===== src/rtl/loader_pkg.sv =====
// Shared types and constants for the program loader boot stage.
package loader_pkg;

  typedef enum logic [2:0] {
    IDLE    = 3'd0,
    LEN_LO  = 3'd1,
    LEN_HI  = 3'd2,
    PAYLOAD = 3'd3,
    CHK     = 3'd4,
    DONE    = 3'd5,
    ERROR   = 3'd6
  } loader_state_t;

  localparam logic [7:0] SYNC_BYTE = 8'hA5;

endpackage


===== src/rtl/loader_timeout.sv =====
// Idle-cycle watchdog: counts enabled cycles without a clear, flags when the limit is reached.
module loader_timeout #(
  parameter int unsigned TIMEOUT_CYCLES = 1024
) (
  input  logic clk,
  input  logic reset,
  input  logic i_clr,
  input  logic i_en,
  output logic o_expired
);

  localparam int unsigned CW = $clog2(TIMEOUT_CYCLES + 1);

  logic [CW-1:0] r_cnt;
  logic          w_expired;

  // Fires on the edge that would complete the TIMEOUT_CYCLES-th idle cycle.
  assign w_expired = i_en && !i_clr && (r_cnt == CW'(TIMEOUT_CYCLES - 1));
  assign o_expired = w_expired;

  always_ff @(posedge clk or posedge reset) begin
    if (reset) begin
      r_cnt <= '0;
    end else if (i_clr || !i_en) begin
      r_cnt <= '0;
    end else if (!w_expired) begin
      r_cnt <= r_cnt + 1'b1;
    end
  end

endmodule


===== src/rtl/program_loader.sv =====
// Boot loader: receives a framed byte stream, writes 32-bit words into instruction
// memory and releases the core from reset once the frame checksum matches.
module program_loader
  import loader_pkg::*;
#(
  parameter int unsigned ADDR_WIDTH     = 5,
  parameter int unsigned TIMEOUT_CYCLES = 1024
) (
  input  logic                  clk,
  input  logic                  reset,
  input  logic                  in_valid,
  input  logic [7:0]            in_data,
  output logic                  in_ready,
  output logic                  imem_we,
  output logic [ADDR_WIDTH-1:0] imem_addr,
  output logic [31:0]           imem_wdata,
  output logic                  core_reset,
  output logic                  load_done,
  output logic                  load_error,
  output logic [ADDR_WIDTH:0]   words_loaded,
  output loader_state_t         dbg_state
);

  localparam int unsigned DEPTH = 2 ** ADDR_WIDTH;

  // Link handshake: a byte transfers on any cycle with in_valid high, since
  // in_ready is constantly 1 and the loader never applies backpressure.
  loader_state_t         r_state;
  logic [7:0]            r_len_lo;
  logic [ADDR_WIDTH:0]   r_len;
  logic [1:0]            r_byte_idx;
  logic [ADDR_WIDTH:0]   r_word_idx;
  logic [23:0]           r_word;
  logic [7:0]            r_checksum;
  logic                  r_we;
  logic [ADDR_WIDTH-1:0] r_addr;
  logic [31:0]           r_wdata;
  logic                  r_core_reset;
  logic                  r_load_done;
  logic                  r_load_error;
  logic [ADDR_WIDTH:0]   r_words_loaded;

  logic [15:0]           w_len;
  logic [ADDR_WIDTH:0]   w_word_next;
  logic                  w_timer_en;
  logic                  w_expired;

  assign w_len       = {in_data, r_len_lo};
  assign w_word_next = r_word_idx + 1'b1;
  assign w_timer_en  = (r_state == LEN_LO) || (r_state == LEN_HI) ||
                       (r_state == PAYLOAD) || (r_state == CHK);

  loader_timeout #(.TIMEOUT_CYCLES(TIMEOUT_CYCLES)) u_timeout (
    .clk       (clk),
    .reset     (reset),
    .i_clr     (in_valid),
    .i_en      (w_timer_en),
    .o_expired (w_expired)
  );

  always_ff @(posedge clk or posedge reset) begin
    if (reset) begin
      r_state        <= IDLE;
      r_len_lo       <= '0;
      r_len          <= '0;
      r_byte_idx     <= '0;
      r_word_idx     <= '0;
      r_word         <= '0;
      r_checksum     <= '0;
      r_we           <= 1'b0;
      r_addr         <= '0;
      r_wdata        <= '0;
      r_core_reset   <= 1'b1;
      r_load_done    <= 1'b0;
      r_load_error   <= 1'b0;
      r_words_loaded <= '0;
    end else begin
      r_we <= 1'b0;
      if (w_expired) begin
        r_state      <= ERROR;
        r_load_error <= 1'b1;
        r_core_reset <= 1'b1;
      end else if (in_valid) begin
        case (r_state)
          IDLE: if (in_data == SYNC_BYTE) r_state <= LEN_LO;
          LEN_LO: begin
            r_len_lo <= in_data;
            r_state  <= LEN_HI;
          end
          LEN_HI: begin
            if (w_len == 16'd0 || w_len > 16'(DEPTH)) begin
              r_state      <= ERROR;
              r_load_error <= 1'b1;
            end else begin
              r_len      <= w_len[ADDR_WIDTH:0];
              r_byte_idx <= '0;
              r_word_idx <= '0;
              r_checksum <= '0;
              r_state    <= PAYLOAD;
            end
          end
          PAYLOAD: begin
            r_checksum <= r_checksum ^ in_data;
            r_byte_idx <= r_byte_idx + 1'b1;
            case (r_byte_idx)
              2'd0: r_word[7:0]   <= in_data;
              2'd1: r_word[15:8]  <= in_data;
              2'd2: r_word[23:16] <= in_data;
              default: begin
                // Strobe registers here so it overlaps capture of the next byte.
                r_we           <= 1'b1;
                r_addr         <= r_word_idx[ADDR_WIDTH-1:0];
                r_wdata        <= {in_data, r_word};
                r_words_loaded <= w_word_next;
                r_word_idx     <= w_word_next;
                if (w_word_next == r_len) r_state <= CHK;
              end
            endcase
          end
          CHK: begin
            if (in_data == r_checksum) begin
              r_state      <= DONE;
              r_core_reset <= 1'b0;
              r_load_done  <= 1'b1;
            end else begin
              r_state      <= ERROR;
              r_load_error <= 1'b1;
            end
          end
          DONE, ERROR: begin
            if (in_data == SYNC_BYTE) begin
              r_state        <= LEN_LO;
              r_core_reset   <= 1'b1;
              r_load_done    <= 1'b0;
              r_load_error   <= 1'b0;
              r_words_loaded <= '0;
            end
          end
          default: r_state <= IDLE;
        endcase
      end
    end
  end

  assign in_ready     = 1'b1;
  assign imem_we      = r_we;
  assign imem_addr    = r_addr;
  assign imem_wdata   = r_wdata;
  assign core_reset   = r_core_reset;
  assign load_done    = r_load_done;
  assign load_error   = r_load_error;
  assign words_loaded = r_words_loaded;
  assign dbg_state    = r_state;

endmodule

===== config.mk =====
export PLATFORM = asap7
export DESIGN_NAME = program_loader
export DESIGN_NICKNAME = d
export VERILOG_FILES = /design/src/rtl/loader_pkg.sv /design/src/rtl/loader_timeout.sv /design/src/rtl/program_loader.sv
export SDC_FILE = /design/constraint.sdc
export NUM_CORES = 1
export LEC_CHECK = 0
export BUFFER_PORTS_ARGS = -buffer_cell BUFx3_ASAP7_75t_R
export CAP_MARGIN = 25
export CORE_UTILIZATION = 60
export CORNER = BC
export DETAILED_ROUTE_END_ITERATION = 7
export PLACE_DENSITY = 0.88
export SLEW_MARGIN = 20
export SYNTH_ARGS = -nofsm -noshare
export SYNTH_HDL_FRONTEND = slang
export SYNTH_HIERARCHICAL = 1
export SYNTH_MINIMUM_KEEP_SIZE = 0
export SYNTH_SLANG_ARGS = --single-unit

===== constraint.sdc =====
# times in ps, capacitances in fF
create_clock -name clk -period 390 [get_ports clk]
set_input_delay 78 -clock clk [delete_from_list [all_inputs] [get_ports clk]]
set_output_delay 78 -clock clk [all_outputs]
set_load 1 [all_outputs]

==> impl_results.md, run 1 <==
- CTS sink count: 115
- Hold-fix buffer count after cts: 0
- DRT iter0 DRCs: 142
- Fin crit share: 0.932
- Flop and latch count out of synthesis: 115
- Number of global-route vias before repair: 5122
- Kind of end point of the critical path: flip-flop
- Post-CTS Resized: 0
- Share of layout cells above drive strength 1: 0.355
- Placed cell area: 95.5 sq um
- Synth Area per Inst: 0.155 sq um
- Final Wtd Congestion: 0.537
- Fin. Hold Viols: 0
- Placed Cells: 781
- Cell count after synthesis: 547
- ANT cells: 0
- TritonCTS clock tree: built
- HPWL reported at the end of detailed placement: 1.11 mm
- Slowest cell on crit path: DFFASRHQNx1
- Crit path DAT: 409 ps
- Distinct cells, synth: 42
- Worst stage delay on the critical path: 44 ps
- CTS root buf: BUFx4
- First-pass GRT wire length: 2.53 mm
- DR WL/cell: 1.90 um
- Vias per std cell: 6.81
- Setup crit start kind: flip-flop
- Seq/Total Area, Yosys: 0.513
- Fin nets: 725
- Yosys warns: 33
- Post-CTS Setup Repair Bufs: 0
- Status: complete, no violations
- M3 wire len: 834 um
- Wire length on M4: 173 um
- H-Tree Depth: 4
- Min Clock Period, post-route: 363 ps
- Place WS: 32.5 ps
- Worst Tran Pin Value: 212 ps
- Core ar.: 137 sq um
- Crit path kind: reg2reg
- Max cap viols: 0
- Initial Util: 0.619
- Critical path's top delay family: simple AND/OR/NAND/NOR gates
- Pre-antenna DRT Iters: 4
- R2R setup slack: 27 ps
- Crit-path cells: NAND2x1 -> XNOR2x2 -> INVx1 -> OR5x1 -> NOR2x2 -> INVx2 -> AND2x4 -> NAND2x2 -> OR3x2 -> INVx2 -> BUFx3 -> NAND2x1 -> OA21x2
- F_max: 2.75 GHz
- RSZ-0062 raised after global routing: no
- Post-route setup slack: 26.6 ps
- Antenna viol nets, final: 0
- R2R cell count: 13
- Via count: 5537
- Total power: 2.24 mW
- M2 wire length: 494 um
- Row Count: 43
- Max VDD drop: 0.00859 V
- Port Buffer Count: 60
- Sum of negative setup slack: 0 ps
- Util after Layout: 0.737
- Max Slew Vio Count: 0
- Area grow syn2layout: 19.2%
- Fin cells: 813
- Pleak: 52.3 nW
- Chip width: 13.9 um
- Slew margin rel.: 0.339
- Die area: 193 sq um
- Worst R2R End: imem_wdata[7]
- DR DRC count: 0
- Hold WS: 31.6 ps
- RR Startpoint: dbg_state[0]
- Final setup fails: 0
- Pwr Density: 22100 nW/um^2
- Synthesized cell area: 85.0 sq um
- Global Route Usage Sum: 0.102
- Ports: 62
- Worst Hold Class: in2async
- Largest net degree at the start of global routing: 55
- Final Cell Area: 101 sq um
- Reg clk slew, reported paths: 10 ps
- Final Skew: 3.30 ps
- Worst EP required: 436 ps
- Worst Path Max Fanout: 19
- Crit path buffers/inverters: 4
- Clock tree buffer depth: 2
- CTS Buf Count: 17
- Fillers: 614
- Post-Route WL: 1.55 mm
- Die span in y: 13.9 um
- Worst skew pair latency: 61 ps
- GRT Residual Overflow: 0
## routing by layer
metal | global-route usage | share of wire | up-vias
M2 | 0.223 | 0.32 | 3098
M5 | 0.0293 | 0.027 | 0
M7 | 0 | 0 | -
M6 | 0 | 0 | 0
M4 | 0.0304 | 0.11 | 56
M3 | 0.216 | 0.54 | 393
M1 | - | - | 1990
## how the worst max path moves through the flow
stage / endpoint / startpoint / cells past startpoint / slack (ps)
detailed placement: imem_addr[0] / in_valid / 11 / 33
CTS: imem_addr[0] / dbg_state[0] / 13 / 31
finish: imem_wdata[7] / dbg_state[0] / 13 / 27
global route: imem_wdata[6] / dbg_state[1] / 13 / 17
floorplan: imem_wdata[10] / dbg_state[0] / 15 / 35
global placement: imem_addr[0] / in_valid / 11 / 37
## cell usage in the layout, fill, tap and decap left out, types with 2 or more instances in the layout
master / count
BUFx10: 16
TIEHIx1: 116
NAND2x1: 84
INVx1: 61
XOR2x2: 13
BUFx8: 6
OR4x1: 4
AOI211x1: 3
BUFx12: 4
AOI21x1: 11
AND2x4: 2
OR3x2: 2
OAI22x1: 9
XNOR2x1: 4
OA21x2: 82
BUFx3: 68
INVx4: 2
AND4x1: 3
OR3x1: 9
BUFx6f: 2
AO21x1: 11
OR2x2: 17
OAI21x1: 16
DFFASRHQNx1: 115
OR5x1: 4
AND3x1: 6
INVx2: 4
NOR2x1: 7
AND2x2: 10
NOR2x2: 2
XNOR2x2: 12
OA211x2: 3
AND5x1: 3
OR4x2: 2
## cells by family (layout without fill, tap and decap cells)
group,Yosys count,in the layout,share of synthesized area
AO/OA/AOI/OAI,142,142,0.187
AND/OR/NAND/NOR,158,158,0.172
other,2,116,0.00103
XOR/XNOR,29,29,0.0554
flip-flops,115,115,0.513
buffers and inverters,101,167,0.0719
## Yosys cell counts (all sizes together)
cell       instances  share of area
INV               65          0.034
AO31               1         0.0027
OAI22              9          0.015
OA33               1         0.0017
AOI21             11          0.015
XOR2              13          0.025
OR3               11          0.012
TIEHI              2         0.0010
AOI211             3         0.0062
AND4               4         0.0050
XNOR2             16          0.031
AND2              12          0.014
AO32               1         0.0014
AND5               3         0.0041
AO221              2         0.0036
OA21              82          0.099
OA211              3         0.0041
NOR3               1         0.0019
AO211              1         0.0027
AND3               6         0.0062
NAND2             85          0.088
NOR2               9          0.011
AO21              11          0.011
OA22               1         0.0017
OR4                6         0.0076
OR5                4         0.0055
DFFASRHQN        115           0.51
BUF               36          0.038
OAI21             16          0.022
OR2               17          0.018
## layout make-up
class	count	area (sq um)	share of cell area
inverters	65	2.90	0.0287
well taps	86	2.51	0.0248
tie cells	116	5.07	0.0501
clock inverters	4	0.350	0.00346
repair buffers	70	6.24	0.0616
clock buffers	28	5.42	0.0536
multi-input cells	329	35.2	0.347
flip-flops and latches	115	43.6	0.431
## power breakdown
| group | internal, mW | total, mW | switching (mW) |
|---|---|---|---|
| Clock | 0.388 | 0.574 | 0.186 |
| Combinational | 0.470 | 0.836 | 0.366 |
| Sequential | 0.685 | 0.831 | 0.146 |
| Total | 1.54 | 2.24 | 0.697 |
## flip-flops by register name, summed over array words and instances, names as in the netlist, 6 cells and up
register,count
r_len,6
r_word_idx,6
words_loaded,6
r_len_lo,8
r_checksum,8
r_word,24
u_timeout/r_cnt,11
imem_wdata,32
## worst reg2reg max path, delay by kind of cell, from the launching register on
family,cells,stage delay [ps]
and+or+nand+nor,7,161
xor gates and xnor gates,1,25
buffers and inverters,4,101
AOI/OAI and AO/OA,1,17
DFF,1,44
Power figures use the tool's default switching activity.
==> inputs of run 2 (changes only) <==
--- a/config.mk
+++ b/config.mk
@@ -7,7 +7,10 @@
 export LEC_CHECK = 0
 export BUFFER_PORTS_ARGS = -buffer_cell BUFx3_ASAP7_75t_R
 export CAP_MARGIN = 25
-export CORE_UTILIZATION = 60
+export CELL_PAD_IN_SITES_DETAIL_PLACEMENT = 2
+export CELL_PAD_IN_SITES_GLOBAL_PLACEMENT = 2
+export CORE_MARGIN = 1.5
+export CORE_UTILIZATION = 42
 export CORNER = BC
 export DETAILED_ROUTE_END_ITERATION = 7
 export PLACE_DENSITY = 0.88
==> impl_results.md, run 2 (same netlist as run 1, synthesis figures left out) <==
- Status: complete, no violations
- Slowest cell on crit path: DFFASRHQNx1
- Fin. Hold Viols: 0 (unchanged)
- H-Tree Depth: 4 (unchanged)
- Fin crit share: 0.947 (+0.0157)
- Fin nets: 723 (-0.28%)
- Post-CTS Resized: 0 (unchanged)
- Port Buffer Count: 60 (unchanged)
- First-pass GRT wire length: 2.96 mm (+17%)
- Worst EP required: 436 ps (about the same)
- Final setup fails: 0 (unchanged)
- DR DRC count: 0 (unchanged)
- Min Clock Period, post-route: 369 ps (+6.12 ps)
- Hold-fix buffer count after cts: 0 (unchanged)
- Slew margin rel.: 0.346 (+0.00756)
- Max Slew Vio Count: 0 (unchanged)
- Setup crit start kind: flip-flop
- Die area: 297 sq um (+54%)
- Max VDD drop: 0.00462 V (-46%)
- Crit path kind: reg2reg
- Post-route setup slack: 20.5 ps (-6.12 ps)
- Via count: 5465 (-1.3%)
- Worst skew pair latency: 63 ps (+2 ps)
- Number of global-route vias before repair: 5445 (+6.3%)
- Commonest non-fill, non-tap cell in the layout: TIEHIx1
- Row Count: 52 (+21%)
- Post-Route WL: 1.86 mm (+20%)
- Worst Hold Class: in2async
- Die span in y: 17.2 um (+24%)
- RR Startpoint: dbg_state[0]
- Cell repeated most along the worst path: INVx2
- Antenna viol nets, final: 0 (unchanged)
- TritonCTS clock tree: built
- Final Wtd Congestion: 0.542 (+0.89%)
- F_max: 2.71 GHz (-1.7%)
- ANT cells: 0 (unchanged)
- RSZ-0062 raised after global routing: no
- Largest net degree at the start of global routing: 85 (+55%)
- Final Skew: 5.61 ps (+2.31 ps)
- DRT iter0 DRCs: 166 (+17%)
- Hold WS: 30.2 ps (-1.36 ps)
- GRT Residual Overflow: 0 (unchanged)
- R2R setup slack: 21 ps (-6 ps)
- Kind of end point of the critical path: flip-flop
- Place WS: 33.0 ps (+0.521 ps)
- HPWL reported at the end of detailed placement: 1.32 mm (+19%)
- Initial Util: 0.426 (-0.193)
- Most frequent cells in the layout: TIEHIx1 (116), DFFASRHQNx1 (115), NAND2x1 (84), OA21x2 (82), BUFx3 (66)
- Sum of negative setup slack: 0 ps (unchanged)
- CTS sink count: 115 (unchanged)
- Global Route Usage Sum: 0.0778 (-0.0238)
- Post-CTS Setup Repair Bufs: 0 (unchanged)
- Pre-antenna DRT Iters: 3 (-1)
- Vias per std cell: 6.59 (-3.2%)
- Placed cell area: 95.8 sq um (+0.37%)
- Area grow syn2layout: 19.2% (about the same)
- Max reg flops: 32 (unchanged)
- Share of layout cells above drive strength 1: 0.353 (-0.00178)
- Worst Setup SP: dbg_state[0]
- Chip width: 17.2 um (+24%)
- Pleak: 51.8 nW (-0.93%)
- Worst stage delay on the critical path: 44 ps (about the same)
- Max cap viols: 0 (unchanged)
- Worst Path Max Fanout: 21 (+2)
- Crit path DAT: 415 ps (+6 ps)
- Ports: 62 (unchanged)
- Crit-path cells: NAND2x1 -> XNOR2x2 -> INVx1 -> OR5x1 -> NOR2x2 -> INVx2 -> AND2x4 -> NAND2x2 -> OR3x2 -> INVx2 -> BUFx3 -> OR2x2 -> OA21x2
- Clock tree buffer depth: 2 (unchanged)
- Core ar.: 199 sq um (+45%)
- Final Cell Area: 101 sq um (about the same)
- Worst Tran Pin Value: 209 ps (-2.42 ps)
- Reg clk slew, reported paths: 12 ps (about the same)
- CTS root buf: BUFx4
- DR WL/cell: 2.24 um (+18%)
- Pwr Density: 22000 nW/um^2 (-0.45%)
- CTS Buf Count: 17 (unchanged)
-- run 2: changes by cell type in the layout (fill, tap and decap cells not counted), sizes merged --
cell / change
BUF: -3
INV: +1
-- run 2: worst paths after layout --
kind | end | depth (start not counted)
setup reg to reg | imem_wdata[31] | 13
min in group clk | r_word[14] | 2
hold reg to reg | words_loaded[0] | 1
max in group asynchronous | r_word[20] | 3
hold / removal | load_done | 2
setup / recovery | imem_wdata[31] | 13
-- run 2: power breakdown --
part           leakage, nW  internal, mW  switching, mW
Clock                 5.02         0.362          0.193
Sequential            13.5         0.685          0.148
Combinational         33.3         0.469          0.374
Total                 51.8          1.52          0.715
-- run 2: metal layers --
| metal | global-route usage | vias to the layer above | routed length (um) |
|---|---|---|---|
| M1 | - | 1984 | - |
| M2 | 0.165 | 3214 | 709 |
| M3 | 0.170 | 217 | 997 |
| M4 | 0.0224 | 50 | 110 |
| M5 | 0.0192 | 0 | 40 |
| M6 | 0 | 0 | 0 |
| M7 | 0 | - | 0 |
-- run 2: layout make-up --
class / count / area [sq um]
Fill cell: 1234 / 98.1
Sequential cell: 115 / 43.6
Multi-Input combinational cell: 329 / 35.2
Timing Repair Buffer: 68 / 6.07
Tie cell: 116 / 5.07
Clock buffer: 27 / 5.04
Tap cell: 104 / 3.03
Inverter: 65 / 2.90
Clock inverter: 5 / 0.423
-- run 2: worst max-delay path, delay by kind of cell (launching register included) --
family / cells / cell delay, ps
AOI/OAI and AO/OA: 1 / 16
xor gates and xnor gates: 1 / 27
buffers and inverters: 4 / 97
DFF: 1 / 44
and+or+nand+nor: 7 / 155
-- run 2: per-stage QoR --
stage | instances | utilization | total power [mW]
2_1_floorplan | 661 | - | 1.47
3_3_place_gp | 797 | 0.481 | 1.66
3_5_place_dp | 797 | 0.481 | 1.69
4_1_cts | 829 | 0.508 | 2.24
5_1_grt | 829 | 0.508 | 2.31
6_report | 829 | 0.508 | 2.23
